===== config.mk =====
export PLATFORM = ihp-sg13g2
export DESIGN_NAME = ssd_scan_driver_flat
export DESIGN_NICKNAME = d
export VERILOG_FILES = /design/src/rtl/ssd_scan_driver_pkg.sv /design/src/rtl/ssd_scan_driver_if.sv /design/src/rtl/ssd_scan_driver_prescaler.sv /design/src/rtl/ssd_scan_driver.sv /design/src/flat_wrapper.sv
export SDC_FILE = /design/constraint.sdc
export NUM_CORES = 1
export LEC_CHECK = 0
export ABC_AREA = 1
export BUFFER_PORTS_ARGS = -buffer_cell sg13g2_buf_2
export CORE_MARGIN = 20
export CORE_UTILIZATION = 40
export DETAILED_ROUTE_END_ITERATION = 6
export GPL_TIMING_DRIVEN = 0
export PLACE_DENSITY = 0.58
export SETUP_SLACK_MARGIN = 0.5
export SLEW_MARGIN = 20
export SYNTH_ARGS = -nofsm -noshare
export SYNTH_HDL_FRONTEND = slang
export SYNTH_SLANG_ARGS = --single-unit

===== constraint.sdc =====
create_clock -name clk -period 3.2 [get_ports clk]
set_input_delay 0.64 -clock clk [delete_from_list [all_inputs] [get_ports clk]]
set_output_delay 0.64 -clock clk [all_outputs]
set_load 0.02 [all_outputs]

===== src/rtl/ssd_scan_driver_pkg.sv =====
// Shared types and constants for the seven-segment scan driver.
// Latency: n/a (declarations only).
// Backpressure: n/a.
package ssd_pkg;

    localparam int DIGITS = 4;

    typedef logic [7:0] seg_t;
    typedef logic [1:0] digit_idx_t;

    localparam seg_t             SEG_OFF = 8'hFF;
    localparam logic [DIGITS-1:0] AN_OFF = 4'hF;

    // Active-low one-hot anode pattern for a digit index
    function automatic logic [DIGITS-1:0] anode_for(digit_idx_t i);
        logic [DIGITS-1:0] one;
        one = 1;
        return ~(one << i);
    endfunction

endpackage


===== src/rtl/ssd_scan_driver_if.sv =====
// Bundle between the game core and the display scan driver (patterns in, pins out).
// Latency: n/a (wires only).
// Backpressure: none; patterns are sampled once per frame. Optional SSD_BLINK_EN adds blink_mask.
interface ssd_scan_driver_if;
    import ssd_pkg::*;

    seg_t              disp0;
    seg_t              disp1;
    seg_t              disp2;
    seg_t              disp3;
    logic [DIGITS-1:0] blank_mask;
`ifdef SSD_BLINK_EN
    logic [DIGITS-1:0] blink_mask;
`endif
    seg_t              seven;
    logic [DIGITS-1:0] segment;
    logic              frame_tick;

    modport master (
`ifdef SSD_BLINK_EN
        output blink_mask,
`endif
        output disp0, disp1, disp2, disp3, blank_mask,
        input  seven, segment, frame_tick
    );

    modport slave (
`ifdef SSD_BLINK_EN
        input  blink_mask,
`endif
        input  disp0, disp1, disp2, disp3, blank_mask,
        output seven, segment, frame_tick
    );

endinterface


===== src/rtl/ssd_scan_driver_prescaler.sv =====
// Slot counter for the digit scan: flags the last cycle of a slot and the blanked head of a slot.
// Latency: flags are combinational from the counter register.
// Backpressure: none; free-running from reset.
module ssd_prescaler #(
    parameter int REFRESH_DIV = 50000,
    parameter int DEAD_CYC    = 16
) (
    input  logic clk,
    input  logic rst,
    output logic slot_wrap,
    output logic in_dead
);

    localparam int CW = (REFRESH_DIV > 1) ? $clog2(REFRESH_DIV) : 1;

    logic [CW-1:0] cnt;

    assign slot_wrap = (cnt == CW'(REFRESH_DIV - 1));

    // Count 0..REFRESH_DIV-1 and wrap
    always_ff @(posedge clk) begin
        if (rst) begin
            cnt <= '0;
        end else if (slot_wrap) begin
            cnt <= '0;
        end else begin
            cnt <= cnt + CW'(1);
        end
    end

    // Zero dead time degenerates to a constant so no always-false compare is built
    generate
        if (DEAD_CYC == 0) begin : g_no_dead
            assign in_dead = 1'b0;
        end else begin : g_dead
            assign in_dead = (cnt < CW'(DEAD_CYC));
        end
    endgenerate

endmodule


===== src/rtl/ssd_scan_driver.sv =====
// Time-multiplexed 4-digit seven-segment driver with per-frame shadow latch and dead time.
// Latency: one clk from slot/idx state to pins, constant. Optional blink via SSD_BLINK_EN.
// Backpressure: none; inputs are sampled at frame start, mid-frame changes wait for next frame.
module ssd_scan_driver
    import ssd_pkg::*;
#(
    parameter int REFRESH_DIV  = 50000,
    parameter int DEAD_CYC     = 16,
    parameter int BLINK_FRAMES = 125
) (
    input  logic             clk,
    input  logic             rst,
    ssd_scan_driver_if.slave bus
);

    generate
        if (REFRESH_DIV < 2 || DEAD_CYC < 0 || DEAD_CYC >= REFRESH_DIV || BLINK_FRAMES < 1) begin : g_bad_cfg
            $error("ssd_scan_driver: need REFRESH_DIV >= 2, 0 <= DEAD_CYC < REFRESH_DIV, BLINK_FRAMES >= 1");
        end
    endgenerate

    logic                     slot_wrap;
    logic                     in_dead;
    digit_idx_t               idx;
    seg_t [DIGITS-1:0]        shadow;
    logic [DIGITS-1:0]        blank_sh;
    logic                     first;
    logic                     frame_wrap;
    logic                     latch;
    logic                     digit_dark;
    seg_t                     seven_q;
    logic [DIGITS-1:0]        segment_q;
    logic                     tick_q;

    ssd_prescaler #(
        .REFRESH_DIV (REFRESH_DIV),
        .DEAD_CYC    (DEAD_CYC)
    ) u_prescaler (
        .clk       (clk),
        .rst       (rst),
        .slot_wrap (slot_wrap),
        .in_dead   (in_dead)
    );

    assign frame_wrap = slot_wrap && (idx == digit_idx_t'(DIGITS - 1));
    // The first cycle out of reset also loads the frame so the display need not wait a whole frame
    assign latch      = first || frame_wrap;

`ifdef SSD_BLINK_EN
    localparam int FW = (BLINK_FRAMES > 1) ? $clog2(BLINK_FRAMES) : 1;

    logic [DIGITS-1:0] blink_sh;
    logic              phase_on;
    logic [FW-1:0]     fcnt;

    // Frame counter toggles the blink phase every BLINK_FRAMES frames
    always_ff @(posedge clk) begin
        if (rst) begin
            phase_on <= 1'b1;
            fcnt     <= '0;
        end else if (frame_wrap) begin
            if (fcnt == FW'(BLINK_FRAMES - 1)) begin
                fcnt     <= '0;
                phase_on <= ~phase_on;
            end else begin
                fcnt <= fcnt + FW'(1);
            end
        end
    end

    // Blink mask is captured with the frame so a digit never half-blinks within a frame
    always_ff @(posedge clk) begin
        if (rst) begin
            blink_sh <= '0;
        end else if (latch) begin
            blink_sh <= bus.blink_mask;
        end
    end

    assign digit_dark = blank_sh[idx] | (~phase_on & blink_sh[idx]);
`else
    assign digit_dark = blank_sh[idx];
`endif

    // Digit index advance and coherent frame capture
    always_ff @(posedge clk) begin
        if (rst) begin
            idx      <= '0;
            shadow   <= '0;
            blank_sh <= '0;
            first    <= 1'b1;
        end else begin
            first <= 1'b0;
            if (slot_wrap) begin
                idx <= idx + digit_idx_t'(1);
            end
            if (latch) begin
                shadow   <= {bus.disp3, bus.disp2, bus.disp1, bus.disp0};
                blank_sh <= bus.blank_mask;
            end
        end
    end

    // Registered pin drive: dark during dead time, else one anode plus its pattern
    always_ff @(posedge clk) begin
        if (rst) begin
            seven_q   <= SEG_OFF;
            segment_q <= AN_OFF;
            tick_q    <= 1'b0;
        end else begin
            tick_q <= frame_wrap;
            if (in_dead) begin
                seven_q   <= SEG_OFF;
                segment_q <= AN_OFF;
            end else begin
                segment_q <= anode_for(idx);
                seven_q   <= digit_dark ? SEG_OFF : ~shadow[idx];
            end
        end
    end

    assign bus.seven      = seven_q;
    assign bus.segment    = segment_q;
    assign bus.frame_tick = tick_q;

endmodule


===== src/flat_wrapper.sv =====
// flat-port wrapper written by rule: the top's interface ports become plain ports
module ssd_scan_driver_flat import ssd_pkg::*;
#(
    parameter int REFRESH_DIV  = 50000,
    parameter int DEAD_CYC     = 16,
    parameter int BLINK_FRAMES = 125
)
  (clk, rst, bus_disp0, bus_disp1, bus_disp2, bus_disp3, bus_blank_mask, bus_seven, bus_segment, bus_frame_tick);
  ssd_scan_driver_if bus_i ();
  input  logic clk;
  input  logic rst;
  input wire logic [$bits(bus_i.disp0)-1:0] bus_disp0;
  input wire logic [$bits(bus_i.disp1)-1:0] bus_disp1;
  input wire logic [$bits(bus_i.disp2)-1:0] bus_disp2;
  input wire logic [$bits(bus_i.disp3)-1:0] bus_disp3;
  input wire logic [$bits(bus_i.blank_mask)-1:0] bus_blank_mask;
  output wire logic [$bits(bus_i.seven)-1:0] bus_seven;
  output wire logic [$bits(bus_i.segment)-1:0] bus_segment;
  output wire logic [$bits(bus_i.frame_tick)-1:0] bus_frame_tick;
  assign bus_i.disp0 = bus_disp0;
  assign bus_i.disp1 = bus_disp1;
  assign bus_i.disp2 = bus_disp2;
  assign bus_i.disp3 = bus_disp3;
  assign bus_i.blank_mask = bus_blank_mask;
  assign bus_seven = bus_i.seven;
  assign bus_segment = bus_i.segment;
  assign bus_frame_tick = bus_i.frame_tick;
  ssd_scan_driver #(.REFRESH_DIV(REFRESH_DIV), .DEAD_CYC(DEAD_CYC), .BLINK_FRAMES(BLINK_FRAMES)) u_core (.clk(clk), .rst(rst), .bus(bus_i));
endmodule

---- After elaboration in Yosys (flattened, before gate mapping) ----
Index checks and enable logic that the tools add are counted.
Widths: inputs -> output; s select.
word-level totals
  register bits ........................... 68
  input bits .............................. 38
cells by class
  shift operators ......................... 1
  add/sub/neg operators ................... 2
  magnitude comparators ................... 2
  reduce and logical (&&, ||, !) cells .... 5
  bitwise logic cells ..................... 2
  equal/unequal tests ..................... 2
  multiplexer cells ....................... 5
operator list
  cell                   count
  $add 16x1->16 const B  1
  $bmux 8 s2             1
  $eq 16x16->1 const B   1
  $lt 16x5->1 const B    1
  $mux 8                 1
  $not 8->8              1
  $not 4->4              1
  $reduce_or 2->1        2
  $shl 1x2->4 const A    1
  $lt 2x3->1 const B     1
  $reduce_or 3->1        1
  $add 2x1->2 const B    1
  $bmux 1 s2             1
  $eq 2x2->1 const B     1
  $mux 1                 2
  $logic_and 1x1->1      1
  $logic_or 1x1->1       1

---- Longest topological paths before layout ----
Gate-level depths: netlist of run 1.
  word-level depth ........................ 3
  depth in mapped cells ................... 11

---- Hierarchy ----
A second synthesis of run 1 with hierarchy kept.
second synthesis, totals
  cells, all modules ...................... 425
  area total of the unflattened synthesis .. 6,345.0 um^2
modules (own cells, without submodules)
  module           times used  area each (um^2)  cells an instance
  ssd_scan_driver  1           4,942.4           335
  ssd_prescaler    1           1,402.5           90

---- Worst setup path before layout of run 1 ----
Ideal clock, no wire load.
  kind .................................... reg2reg
  from .................................... register u_core.u_prescaler.cnt[0]
  to ...................................... register u_core.u_prescaler.cnt[15]
  data required time ...................... 3,081 ps
  setup time .............................. 119 ps
  slack ................................... 1,936 ps
  cell stages (with the launch flop) ...... 10
  arrival time ............................ 1,144 ps
  cells stage by stage .................... dfrbpq_1 nand2_2 nor3_2 nand4_1 nor3_2 nand3_1 nor3_2 nand2_2 nand2b_2 nor2b_2
between the ends
  longest elaborated chain between the ends .. 2
  elaborated cells on any way between the ends .. 3
  those cells by class .................... add/sub (1); eq/ne (1); reduce/logical (1)
ends and longest elaborated chain
  element                                                                RTL line                         text
  start: declaration                                                     ssd_scan_driver_prescaler.sv:16  logic [CW-1:0] cnt;
  start signal: assignment                                               ssd_scan_driver_prescaler.sv:27  cnt <= cnt + CW'(1);
  parallel branches: the longest is 2 deep, another holds $add 16x1->16  --
Parallel ways; which one is timed is not known.
A chain may end at the register's enable or synchronous reset.

---- Worst setup path in the final report of run 1 ----
  from .................................... register u_core.u_prescaler.cnt[11]
  to ...................................... register u_core.shadow[11] in the netlist's numbering
between the ends
  longest elaborated chain between the ends .. 3
ends and longest elaborated chain
  element                 RTL line                         text
  $eq 16x16->1            ssd_scan_driver_prescaler.sv:18  assign slot_wrap = (cnt == CW'(REFRESH_DIV - 1));
  $logic_and 1x1->1       ssd_scan_driver.sv:45            assign frame_wrap = slot_wrap && (idx == digit_idx_t'(DIGITS - 1));
  $logic_or 1x1->1        ssd_scan_driver.sv:47            assign latch = first || frame_wrap;
  end signal: assignment  ssd_scan_driver.sv:98            shadow <= {bus.disp3, bus.disp2, bus.disp1, bus.disp0};
  end: declaration        ssd_scan_driver.sv:25            seg_t [DIGITS-1:0] shadow;
Every way passes these cells.

==> results, run 1 <==
- The routed wire length is about 10 mm.
- For this run, the detailed router's first-pass iteration total came to 4.
- The vias after detailed routing is approximately 2.5k.
- The register clock-pin slew on the reported worst setup and hold paths is 30 ps.
- The path with the worst hold slack has its endpoint at u_core.u_prescaler.cnt[0]$_SDFF_PP0_.
- The checks that failed: max-fanout violations.
- The setup-violating endpoint count in the final report is 0.
- The half-perimeter wire length after detailed placement is ~8.2 mm.
- The tap cell count is 0.
- In this run the power spent charging and discharging nets is 0.303 mW.
- The worst hold path belongs to the class register to register.
- The post-route antenna net violation count is 0.
- The net count of the finished layout is around 520.
- For the finished layout, the period the worst path requires is a little under 2000 ps.
- The sequential element share of the synthesized area is 0.603.
- The number of max-slew violations in the final report is 0.
- The worst-case IR drop observed on VDD is around 0.0025 V.
- The register-to-register setup slack is ~1200 ps.
- In the final timing run, aggregate negative setup slack is 0 ps.
- The die covers 24800 sq um.
- The repair_antennas step left the layout with diodes totalling 0.
- The relative area change from synthesis to final layout is 27.5%.
- The number of antenna violations at the first check in global routing is 0.
- The area inside the core boundary is around 13000 sq um.
- Entering global routing, the biggest net connects 17 pins.
- Of the total power, the share spent switching nets is 0.161.
- The count of hold-fix buffers inserted at cts is 0.
- The number of I/O port buffers is 50.
- The first global-routing pass estimated approximately 17 mm of wire.
- The data arrival time of the critical path is 2170 ps.
- The via count of the first global-routing pass was 2712.
- The max-fanout violation count is 1.
- Setup repair after global routing left no endpoint under its margin.
- In the global route stage, overall resource usage came out at 0.0625.
- The filler-free cell count of the finished design is 490.
- The longest clock path from root to sink contains 2 buffers.
- Including well taps, the total number of placed cells is 461.
- The internal portion of the total power is 1.58 mW.
- The worst register-to-register path begins at u_core.u_prescaler.cnt[11]$_SDFF_PP0_.
- The number of unique standard cell types used by synthesis is 24.
- The worst setup path is of the register to register kind.
- Of the total power, combinational logic draws 0.043.
- In the final layout, the share of cells above drive strength 1 is 0.173.
- The ratio of routed vias to standard cells is 5.03.
- Counting flops and latches in the post-synthesis netlist gives 68.
- The clock network fraction of total power is 0.334.
- Along the worst hold path, the cell count comes to 1.
- After synthesis, the mean cell area works out to 16.9 sq um.
- Of the available clock period, the critical path in the final layout requires 0.617.
- For the final database, setup skew stands at 4.75 ps.
- Dividing total power by cell area gives a power density of ~270 nW/um^2.
- The timing-limited maximum frequency is just over 500 MHz.
- The nature of the critical path endpoint is a register.
- For this configuration, the core starts out at a cell density of 0.416.
- At the end of the flow the core is filled with cells to 0.531.
- The post-cts resize count is 0.
- The count of synthesis-stage warnings from yosys is 1.
- The DRC violation total after the first TritonRoute iteration is between 100 and 150.
- The area of the mapped netlist is approximately 5500 sq um.
- The critical path startpoint category is a register.
- The critical path required time is ~3400 ps.
- The run finished, with violations left.
- The leakage power figure is about 420 nW.
- By area the synthesized netlist is led by sg13g2_dfrbpq_1 (60%), sg13g2_o21ai_1 (6.1%), sg13g2_a21oi_1 (5.9%), sg13g2_inv_1 (5.5%), sg13g2_nand2_1 (3.7%).
- The die extent in y is about 160 um.
- Dividing the detail-routed wire length by the instance count gives ~21 um.
- The post-synthesis cell count is between 300 and 400.
- TritonCTS built the clock tree.
- Along the worst path, the maximum fanout reaches 8.
- The total congestion overflow after global routing is 0.
- The total number of H-tree levels is 4.
- Counting the buffers created by CTS gives 17.
- After detailed routing, the number of remaining DRC violations is 0.
- The count of standard-cell rows is 30.
- The reported max-cap violation count is 0.
- The final hold violation count came to 0.
- Of the post-synthesis cell area, the dominant cell type holds 0.603.
- In this run the most critical hold path is launched from u_core.u_prescaler.cnt[0]$_SDFF_PP0_.
- The source-to-sink clock delay at the later pin of the worst-skew pair is between 300 and 400 ps.
- The cell type contributing the most total cell area after synthesis is sg13g2_dfrbpq_1.
- In the layout the commonest cells are sg13g2_inv_1 (68), sg13g2_dfrbpq_1 (68), sg13g2_tiehi (68).
- Counting the fill cells in the layout gives roughly 800.
- The clock sink total is just under 70.
- Measured in cells, the most critical reg-to-reg path has a length of 11.
- Once the clock tree was built, the setup fixing pass inserted 0 buffers.
- The congestion estimate from routability-driven global placement came to 0.513.
- The die span in x is 158 um.
- The worst pin sits at a relative slew slack of 0.889.
- For the pin with the worst max-slew slack, the measured transition is 279 ps.
- Of the total power, registers draw 0.622.
- The critical register-to-register path endpoint is u_core.shadow[11]$_SDFFE_PP0P_.
- Clock tree synthesis selected as its root buffer the cell sg13g2_buf_4.
- The top-level port count is 51.
## layer usage
layer | global-route usage | routed length, um | vias up
Metal5 | 0 | 0 | -
Metal3 | 0.108 | 5000 | 20
Metal4 | 0 | 54 | 0
Metal2 | 0.147 | 5370 | 1061
Metal1 | - | - | 1385
## Yosys cell counts
library cell,instances
sg13g2_dfrbpq_1,68
sg13g2_inv_1,56
sg13g2_o21ai_1,37
sg13g2_a21oi_1,36
sg13g2_nand2_1,28
sg13g2_nor2_1,28
sg13g2_a22oi_1,17
sg13g2_nor3_1,15
sg13g2_buf_1,6
sg13g2_nand3_1,5
sg13g2_buf_8,4
sg13g2_nor3_2,4
sg13g2_buf_2,3
sg13g2_nand2_2,3
sg13g2_nand4_1,3
sg13g2_nor4_1,3
sg13g2_and3_1,2
sg13g2_nand2b_1,2
sg13g2_nor2b_2,2
sg13g2_and2_1,1
sg13g2_buf_4,1
sg13g2_nand2b_2,1
sg13g2_nand3b_1,1
sg13g2_tiehi,1
## sequential cells by signal, indices dropped and copies added (netlist names)
signal	count
u_core.shadow	32
u_core.u_prescaler.cnt	16
u_core.bus.seven	8
u_core.blank_sh	4
u_core.bus.segment	4
u_core.idx	2
u_core.bus.frame_tick	1
u_core.first	1
## kinds of logic (layout without fill, tap and decap cells)
family	after synthesis	in the layout	share of synthesized area
and+or+nand+nor	98	98	0.155
AOI/OAI and AO/OA	90	90	0.153
buffers and inverters	70	166	0.0877
DFF	68	68	0.603
other	1	68	0.00131
## area by class of cell
type / count / area (sq um) / share of cell area
Buffer: 14 / 180 / 0.0255
Clock buffer: 17 / 392 / 0.0556
Clock inverter: 12 / 65.3 / 0.00927
Inverter: 56 / 305 / 0.0433
Multi-Input combinational cell: 188 / 1700 / 0.242
Sequential cell: 68 / 3330 / 0.473
Tie cell: 68 / 494 / 0.0700
Timing Repair Buffer: 67 / 577 / 0.0819
## power by group through the flow
stage | registers (mW) | clock network [mW] | logic (mW)
after floorplan | 1.18 | 0 | 0.0489
after CTS | 1.18 | 0.645 | 0.0808
final | 1.18 | 0.632 | 0.0813
after global routing | 1.18 | 0.682 | 0.0937
after global placement | 1.19 | 0 | 0.0756
after detailed placement | 1.19 | 0 | 0.0804
## critical path, cell delays in order, from the launching register on
cell             delay (ps)
sg13g2_dfrbpq_1         200
sg13g2_nor4_1           250
sg13g2_inv_1             90
sg13g2_nor3_1           180
sg13g2_nand3_1          200
sg13g2_nand2b_1          90
sg13g2_buf_4            100
sg13g2_buf_1            220
sg13g2_buf_8            140
sg13g2_buf_1            180
sg13g2_o21ai_1          100
sg13g2_a21oi_1           80
## worst max-delay path by stage
stage                                                      from                               endpoint  slack [ps]  cells after the start
after floorplan            u_core.u_prescaler.cnt[0]$_SDFF_PP0_  u_core.u_prescaler.cnt[15]$_SDFF_PP0_        1940                      9
after global placement                                      rst             u_core.idx[1]$_SDFFE_PP0P_        1640                      5
after detailed placement  u_core.u_prescaler.cnt[11]$_SDFF_PP0_          u_core.shadow[7]$_SDFFE_PP0P_        1210                     11
after CTS                 u_core.u_prescaler.cnt[11]$_SDFF_PP0_          u_core.shadow[7]$_SDFFE_PP0P_        1190                     11
after global routing      u_core.u_prescaler.cnt[11]$_SDFF_PP0_         u_core.shadow[11]$_SDFFE_PP0P_         950                     11
final                     u_core.u_prescaler.cnt[11]$_SDFF_PP0_         u_core.shadow[11]$_SDFFE_PP0P_        1230                     11
## per-stage QoR
step	setup WS [ps]	total power, mW	area, sq um	hold WS, ps
2_1_floorplan	1940	1.23	6010	258
3_3_place_gp	1640	1.26	6470	273
3_5_place_dp	1210	1.27	6590	282
4_1_cts	1190	1.90	7050	293
5_1_grt	953	1.95	7050	314
6_report	1230	1.89	7050	284
Note: power is estimated with default switching activity, not from simulation.
==> inputs of run 2 (changes only) <==
--- a/config.mk
+++ b/config.mk
@@ -5,13 +5,13 @@
 export SDC_FILE = /design/constraint.sdc
 export NUM_CORES = 1
 export LEC_CHECK = 0
-export ABC_AREA = 1
+export ABC_AREA = 0
 export BUFFER_PORTS_ARGS = -buffer_cell sg13g2_buf_2
 export CORE_MARGIN = 20
 export CORE_UTILIZATION = 40
 export DETAILED_ROUTE_END_ITERATION = 6
 export GPL_TIMING_DRIVEN = 0
-export PLACE_DENSITY = 0.58
+export PLACE_DENSITY = 0.57
 export SETUP_SLACK_MARGIN = 0.5
 export SLEW_MARGIN = 20
 export SYNTH_ARGS = -nofsm -noshare
==> constraint.sdc (replaced) <==
create_clock -name clk -period 2 [get_ports clk]
set_input_delay 0.4 -clock clk [delete_from_list [all_inputs] [get_ports clk]]
set_output_delay 0.4 -clock clk [all_outputs]
set_load 0.02 [all_outputs]
==> results, run 2 <==
- The detail-routed net length per standard cell is 24.1 um (was 21.3 um).
- The first-pass GRT wire length is 17.2 mm (was 16.9 mm).
- The family with the most delay on the worst path is buffers and inverters (unchanged).
- The number of detailed-routing iterations run before antenna repair is 4 (unchanged).
- The largest driver fanout on the critical path is 8 (unchanged).
- The final cycle utilization of the critical path was 0.703 (was 0.617).
- The number of antenna violations at the first check in global routing is 0 (unchanged).
- The largest incremental delay on the critical path is 210 ps (was 250 ps).
- The top-level port count is 51 (unchanged).
- The critical path startpoint category is a register (unchanged).
- The area inside the core boundary is 15000 sq um (was 13300 sq um).
- The die extent in y was 165 um (was 158 um).
- The most frequent cell after synthesis is sg13g2_nor2b_1 (was sg13g2_dfrbpq_1).
- The number of antenna diodes was 0 (unchanged).
- The total CTS buffers is 17 (unchanged).
- The startpoint of the lowest-slack register-to-register path is u_core.u_prescaler.cnt[3]$_SDFF_PP0_ (was u_core.u_prescaler.cnt[11]$_SDFF_PP0_).
- The count of hold-fix buffers inserted at cts is 0 (unchanged).
- The final estimated routing congestion in global placement is 0.506 (was 0.513).
- The half-perimeter wire length after detailed placement is 8.71 mm (was 8.17 mm).
- Violated checks: max-fanout violations (unchanged).
- The average cell area after synthesis is 20.8 sq um (was 16.9 sq um).
- The DRC violation total after the first TritonRoute iteration is 59 (was 107).
- The leakage power figure came to 491 nW (was 419 nW).
- The worst hold margin is 164 ps (was 284 ps).
- The register bit total from synthesis was 68 (unchanged).
- Result of the run: finished, violations left (unchanged).
- The number of unique standard cell types used by synthesis is 31 (was 24).
- Cell breakdown of the critical path: and4_1 > buf_8 > and4_2 > a21oi_2 > buf_8 > buf_8 > buf_16 > buf_4 > mux2_1 (was nor4_1 > inv_1 > nor3_1 > nand3_1 > nand2b_1 > buf_4 > buf_1 > buf_8 > buf_1 > o21ai_1 > a21oi_1).
- The maximum root-to-sink buffer count is 2 (unchanged).
- The nature of the critical path endpoint is a register (unchanged).
- The reported max-cap violation count was 0 (unchanged).
- The count of nets after finishing is 489 (was 518).
- The ratio of routed vias to standard cells came to 5.15 (was 5.03).
- The number of buffer and inverter stages on the critical path was 5 (unchanged).
- The register clock-pin slew on the reported worst setup and hold paths came to 30 ps (about the same).
- The flip-flop and latch area is 3340 sq um (was 3330 sq um).
- The minimum clock period is 1410 ps (was 1970 ps).
- The proportion of layout cells with a drive suffix above 1 is 0.187 (was 0.173).
- The register with the highest flop count is u_core.shadow (unchanged).
- The kind of path behind the tightest hold check is input pin to register (was register to register).
- The number of max-slew violations in the final report is 0 (unchanged).
- The final hold violation count is 0 (unchanged).
- The routed wire length is 11.1 mm (was 10.4 mm).
- The global router's overall resource usage is 0.0591 (was 0.0625).
- The startpoint of the worst hold path is rst (was u_core.u_prescaler.cnt[0]$_SDFF_PP0_).
- The die span in x is 165 um (was 158 um).
- The cell with the largest stage delay on the worst path is sg13g2_dfrbpq_1 (was sg13g2_nor4_1).
- The count of standard-cell rows is 32 (was 30).
- Most instantiated cells after synthesis: sg13g2_nor2b_1 (73), sg13g2_dfrbpq_1 (68), sg13g2_mux2_1 (37) (was sg13g2_dfrbpq_1 (68), sg13g2_inv_1 (56), sg13g2_o21ai_1 (37)).
- The clock tree root buffer cell is sg13g2_buf_4 (unchanged).
- Setup repair after global routing missed its margin: no (unchanged).
- The full die area is 27200 sq um (was 24800 sq um).
- The setup-violating endpoint count in the final report was 0 (unchanged).
- The count of synthesis-stage warnings from yosys is 1 (unchanged).
- The post-synthesis cell count is 299 (was 327).
- The data arrival time of the critical path is 1620 ps (was 2170 ps).
- The final-layout setup total negative slack is 0 ps (unchanged).
- The actual slew at the worst max-slew pin is 403 ps (was 279 ps).
- The most prevalent standard cell on the critical path is sg13g2_buf_8 (was sg13g2_buf_1).
- The relative area change from synthesis to final layout came to 25.0% (was 27.5%).
- The cell type contributing the most total cell area after synthesis is sg13g2_dfrbpq_1 (unchanged).
- The source-to-sink clock delay at the later pin of the worst-skew pair came to 330 ps (about the same).
- The total of fill cells in the finished design is 876 (was 784).
- The post-CTS setup repair buffer count is 0 (unchanged).
- The critical setup path kind is register to register (unchanged).
- Top library cells by usage in the layout, fill and taps aside: sg13g2_nor2b_1 (73), sg13g2_tiehi (68), sg13g2_dfrbpq_1 (65) (was sg13g2_inv_1 (68), sg13g2_dfrbpq_1 (68), sg13g2_tiehi (68)).
- The post-route antenna net violation count is 0 (unchanged).
- The dominant synthesized flop cell is sg13g2_dfrbpq_1 (unchanged).
- The beginning of the critical path is u_core.u_prescaler.cnt[3]$_SDFF_PP0_ (was u_core.u_prescaler.cnt[11]$_SDFF_PP0_).
- The number of remaining DRC errors is 0 (unchanged).
- The total number of H-tree levels came to 4 (unchanged).
- The number of I/O port buffers is 50 (unchanged).
- The tap cell count came to 0 (unchanged).
- Area contributors post-synth: sg13g2_dfrbpq_1 (53%), sg13g2_mux2_1 (11%), sg13g2_nor2b_1 (11%), sg13g2_mux4_1 (5.5%), sg13g2_buf_16 (2.2%) (was sg13g2_dfrbpq_1 (60%), sg13g2_o21ai_1 (6.1%), sg13g2_a21oi_1 (5.9%), sg13g2_inv_1 (5.5%), sg13g2_nand2_1 (3.7%)).
- The library cell used most frequently in the layout, excluding fill and tap cells, is sg13g2_nor2b_1.
- The vias after detailed routing is 2375 (was 2466).
- The via count of the first global-routing pass came to 2565 (was 2712).
- The setup clock skew after layout is 5.05 ps (was 4.75 ps).
- The power per cell area is 396 nW/um^2 (was 268 nW/um^2).
- The max-fanout violation count came to 1 (unchanged).
- The pin count of the biggest net entering global routing is 17 (unchanged).
- The clock tree from TritonCTS is done (unchanged).
- The worst IR drop on VDD is 0.00442 V (was 0.00248 V).
- The total power came to 3.08 mW (was 1.89 mW).
- The effective utilization at floorplan is 0.414 (was 0.416).
- The timing-limited maximum frequency is 712 MHz (was 507 MHz).
- The total area of multi-input combinational cells is 2580 sq um (was 1700 sq um).
- The critical path required time is 2220 ps (was 3400 ps).
- The post-cts resize count is 10 (was 0).
- The number of flip-flops under the largest register name is 32 (unchanged).
- The area of the mapped netlist is 6230 sq um (was 5530 sq um).
- The clock sink total is 68 (unchanged).
- The sequential element share of the synthesized area is 0.535 (was 0.603).
- The tightest slew margin relative to the limit came to 0.839 (was 0.889).
- The total congestion overflow after global routing is 0 (unchanged).
- The top-area cell type share of the netlist area is 0.535 (was 0.603).
-- run 2: cell types whose count changed after synthesis, sizes merged, moves of 10 or more --
cell	change
nor2	-10
o21ai	-36
nor2b	+71
nor3	-15
inv	-52
a21oi	-32
nand2	-17
a22oi	-17
mux2	+37
-- run 2: kinds of logic (layout without fill, tap and decap cells) --
kind of cell           count (synthesis)  after routing  share of synthesized area
multiplexers                          46             46                      0.163
AO/OA/AOI/OAI                          8              8                     0.0143
flip-flops                            68             68                      0.535
other                                  1             68                    0.00117
buffers and inverters                 23            118                     0.0501
AND/OR/NAND/NOR                      140            140                      0.207
XOR/XNOR                              13             13                     0.0303
-- run 2: where the power goes --
group	switching (mW)	internal [mW]
clock	0.391	0.620
combinational	0.0727	0.115
sequential	0.0181	1.86
-- run 2: layout make-up --
cell class	count	area share
buffer	19	0.0373
clock buffer	17	0.0503
clock inverter	12	0.00839
inverter	4	0.00280
multi-input combinational	207	0.331
sequential	68	0.429
tie	68	0.0634
timing repair buffer	66	0.0781
-- run 2: worst register-to-register path, stage by stage (launching register included) --
cell and delay, ps:
sg13g2_dfrbpq_1 210, sg13g2_and4_1 190, sg13g2_buf_8 90, sg13g2_and4_2 200, sg13g2_a21oi_2 80, sg13g2_buf_8 90
sg13g2_buf_8 100, sg13g2_buf_16 90, sg13g2_buf_4 100, sg13g2_mux2_1 140
-- run 2: through the flow --
step                      instances  instance area [sq um]  worst slack (ps)  utilization
after CTS                       461                   7770               527        0.517
after floorplan                 366                   6720               854            -
after global placement          416                   7170               447        0.477
after global routing            461                   7790               531        0.518
after detailed placement        432                   7280               181        0.484
final                           461                   7790               595        0.518
-- run 2: path summary, 6_finish.rpt --
kind / to / slack [ps] / cells past startpoint
setup / recovery: u_core.shadow[20]$_SDFFE_PP0P_ / 590 / 9
hold / removal: u_core.first$_DFF_P_ / 160 / 1
hold reg to reg: u_core.u_prescaler.cnt[0]$_SDFF_PP0_ / 290 / 1
setup reg to reg: u_core.shadow[20]$_SDFFE_PP0P_ / 590 / 9
-- run 2: per-layer routing --
| metal | track usage | routed length [um] | up-vias |
|---|---|---|---|
| Metal5 | 0 | 0 | - |
| Metal4 | 0 | 114 | 0 |
| Metal3 | 0.0978 | 5130 | 21 |
| Metal2 | 0.144 | 5880 | 1027 |
| Metal1 | - | - | 1327 |
==> inputs of run 3 (changes only) <==
==> constraint.sdc (replaced) <==
create_clock -name clk -period 1.47 [get_ports clk]
set_input_delay 0.294 -clock clk [delete_from_list [all_inputs] [get_ports clk]]
set_output_delay 0.294 -clock clk [all_outputs]
set_load 0.02 [all_outputs]
==> results, run 3 (synthesis results as in run 2) <==
- The pin count of the biggest net entering global routing came to 17 (unchanged).
- The register with the highest flop count is u_core.shadow (unchanged).
- The full die area is 27200 sq um (unchanged).
- The count of nets after finishing is 531 (was 489).
- The critical path required time is 1690 ps (was 2220 ps).
- The vias after detailed routing was 2536 (was 2375).
- The power per cell area is 497 nW/um^2 (was 396 nW/um^2).
- The effective utilization at floorplan is 0.414 (unchanged).
- The post-detailed-placement cell area came to 7350 sq um (was 7280 sq um).
- The register-to-register setup slack is 200 ps (was 590 ps).
- The filler-free cell count of the finished design came to 503 (was 461).
- The number of antenna diodes is 0 (unchanged).
- The top-level port count was 51 (unchanged).
- The kind of path behind the tightest hold check was input pin to register (unchanged).
- The total area of multi-input combinational cells was 2720 sq um (was 2580 sq um).
- The final cycle utilization of the critical path is 0.862 (was 0.703).
- Setup repair after global routing missed its margin: yes (was no).
- The number of I/O port buffers is 50 (unchanged).
- Result of the run: finished, violations left (unchanged).
- The maximum root-to-sink buffer count is 2 (unchanged).
- The register clock-pin slew on the reported worst setup and hold paths came to 30 ps (about the same).
- The final-layout setup total negative slack came to 0 ps (unchanged).
- The data arrival time of the critical path was 1480 ps (was 1620 ps).
- The final hold violation count is 0 (unchanged).
- The startpoint of the lowest-slack register-to-register path is u_core.u_prescaler.cnt[3]$_SDFF_PP0_ (unchanged).
- The timing-limited maximum frequency is 790 MHz (was 712 MHz).
- The largest driver fanout on the critical path is 8 (unchanged).
- The actual slew at the worst max-slew pin is 286 ps (was 403 ps).
- The total number of H-tree levels came to 4 (unchanged).
- Top library cells by usage in the layout, fill and taps aside: sg13g2_nor2b_1 (73), sg13g2_tiehi (68), sg13g2_buf_2 (59) (was sg13g2_nor2b_1 (73), sg13g2_tiehi (68), sg13g2_dfrbpq_1 (65)).
- The number of stages on the worst hold path is 1 (unchanged).
- The final standard cell area without fillers is 8550 sq um (was 7790 sq um).
- The detail-routed net length per standard cell came to 23.8 um (was 24.1 um).
- The nature of the critical path endpoint is a register (unchanged).
- The Metal3 wirelength from detailed routing was 5.25 mm (was 5.13 mm).
- The number of remaining DRC errors is 0 (unchanged).
- The setup clock skew after layout is 4.44 ps (was 5.05 ps).
- The half-perimeter wire length after detailed placement is 8.66 mm (was 8.71 mm).
- The die extent in y came to 165 um (unchanged).
- The count of standard-cell rows was 32 (unchanged).
- The max-fanout violation count is 1 (unchanged).
- The minimum clock period is 1270 ps (was 1410 ps).
- The total CTS buffers is 17 (unchanged).
- The via count of the first global-routing pass is 2613 (was 2565).
- The Metal4 wire length is 85 um (was 114 um).
- The critical setup path kind is register to register (unchanged).
- The routed wire length is 12.0 mm (was 11.1 mm).
- The most common cell after layout, fill and taps aside was sg13g2_nor2b_1 (unchanged).
- The tightest slew margin relative to the limit is 0.886 (was 0.839).
- The pre-CTS worst setup slack was -304 ps (was 181 ps).
- The reported max-cap violation count is 0 (unchanged).
- The number of max-slew violations in the final report came to 0 (unchanged).
- The length in cells of the worst reg-to-reg path is 9 (unchanged).
- The final core utilization is 0.568 (was 0.518).
- The critical path startpoint category is a register (unchanged).
- The total power is 4.25 mW (was 3.08 mW).
- The proportion of layout cells with a drive suffix above 1 came to 0.282 (was 0.187).
- The routed length on Metal2 was 6.64 mm (was 5.88 mm).
- The source-to-sink clock delay at the later pin of the worst-skew pair is 340 ps (was 330 ps).
- Violated checks: max-fanout violations (unchanged).
- The worst hold margin is 56.2 ps (was 164 ps).
- The worst setup margin is 204 ps (was 595 ps).
- The number of antenna violations at the first check in global routing was 0 (unchanged).
- The critical register-to-register path endpoint is u_core.shadow[17]$_SDFFE_PP0P_ (was u_core.shadow[20]$_SDFFE_PP0P_).
- The total congestion overflow after global routing is 0 (unchanged).
- The clock sink total came to 68 (unchanged).
- The clock tree from TritonCTS is done (unchanged).
- The startpoint of the worst hold path is rst (unchanged).
- The die span in x is 165 um (unchanged).
- The beginning of the critical path is u_core.u_prescaler.cnt[3]$_SDFF_PP0_ (unchanged).
- The DRC violation total after the first TritonRoute iteration is 119 (was 59).
- The count of hold-fix buffers inserted at cts is 0 (unchanged).
- The post-route antenna net violation count is 0 (unchanged).
- The number of flip-flops under the largest register name is 32 (unchanged).
- The tap cell count came to 0 (unchanged).
- The flip-flop and latch area is 3350 sq um (was 3340 sq um).
- The leakage power figure is 464 nW (was 491 nW).
- The final estimated routing congestion in global placement is 0.509 (was 0.506).
- The worst IR drop on VDD is 0.00533 V (was 0.00442 V).
- The area inside the core boundary was 15000 sq um (unchanged).
- The total of fill cells in the finished design is 808 (was 876).
- The clock tree root buffer cell is sg13g2_buf_4 (unchanged).
- The number of instances in the placed design was 432 (unchanged).
- The relative area change from synthesis to final layout is 37.2% (was 25.0%).
- The worst min-delay path endpoint was u_core.first$_DFF_P_ (unchanged).
- The first-pass GRT wire length came to 17.7 mm (was 17.2 mm).
- The global router's overall resource usage is 0.0607 (was 0.0591).
- The number of detailed-routing iterations run before antenna repair was 4 (unchanged).
- The setup-violating endpoint count in the final report was 0 (unchanged).
- The ratio of routed vias to standard cells came to 5.04 (was 5.15).
-- run 3: worst max path at each step --
stage | end | cells past startpoint | slack (ps)
5_1_grt | u_core.shadow[21]$_SDFFE_PP0P_ | 9 | 170
2_1_floorplan | u_core.shadow[18]$_SDFFE_PP0P_ | 7 | 350
3_5_place_dp | u_core.shadow[17]$_SDFFE_PP0P_ | 9 | -300
6_report | u_core.shadow[17]$_SDFFE_PP0P_ | 9 | 200
3_3_place_gp | u_core.bus.seven[1]$_SDFF_PP1_ | 5 | -20
4_1_cts | u_core.shadow[3]$_SDFFE_PP0P_ | 9 | 200
-- run 3: routing by layer --
metal	vias up	part of all wire	GRT usage
Metal5	-	0	0
Metal2	1097	0.55	0.148
Metal4	0	0.0071	0.000508
Metal1	1417	-	-
Metal3	22	0.44	0.0996
-- run 3: area by class of cell --
class / instances / area share
clock inverters: 12 / 0.00764
repair buffers: 108 / 0.141
tie cells: 68 / 0.0577
flip-flops and latches: 68 / 0.392
inverters: 4 / 0.00255
multi-input cells: 207 / 0.318
clock buffers: 17 / 0.0459
plain buffers: 19 / 0.0357
-- run 3: what timing repair did --
action	4_1_cts	5_1_grt
endpoints found under the setup margin	64	65
gates resized for setup	30	38
pin swaps	6	17
setup buffers	26	16
-- run 3: power by group --
group	total, mW	switching (mW)	internal (mW)
combinational	0.310	0.116	0.194
sequential	2.55	0.0209	2.53
clock	1.38	0.536	0.845
-- run 3: worst max-delay path: stages, from the launching register on --
cell and delay (ps):
sg13g2_dfrbpq_2 180, sg13g2_and4_1 180, sg13g2_buf_8 80, sg13g2_and4_2 180, sg13g2_a21oi_2 70, sg13g2_buf_8 90
sg13g2_buf_16 80, sg13g2_buf_16 70, sg13g2_buf_16 80, sg13g2_mux2_1 130
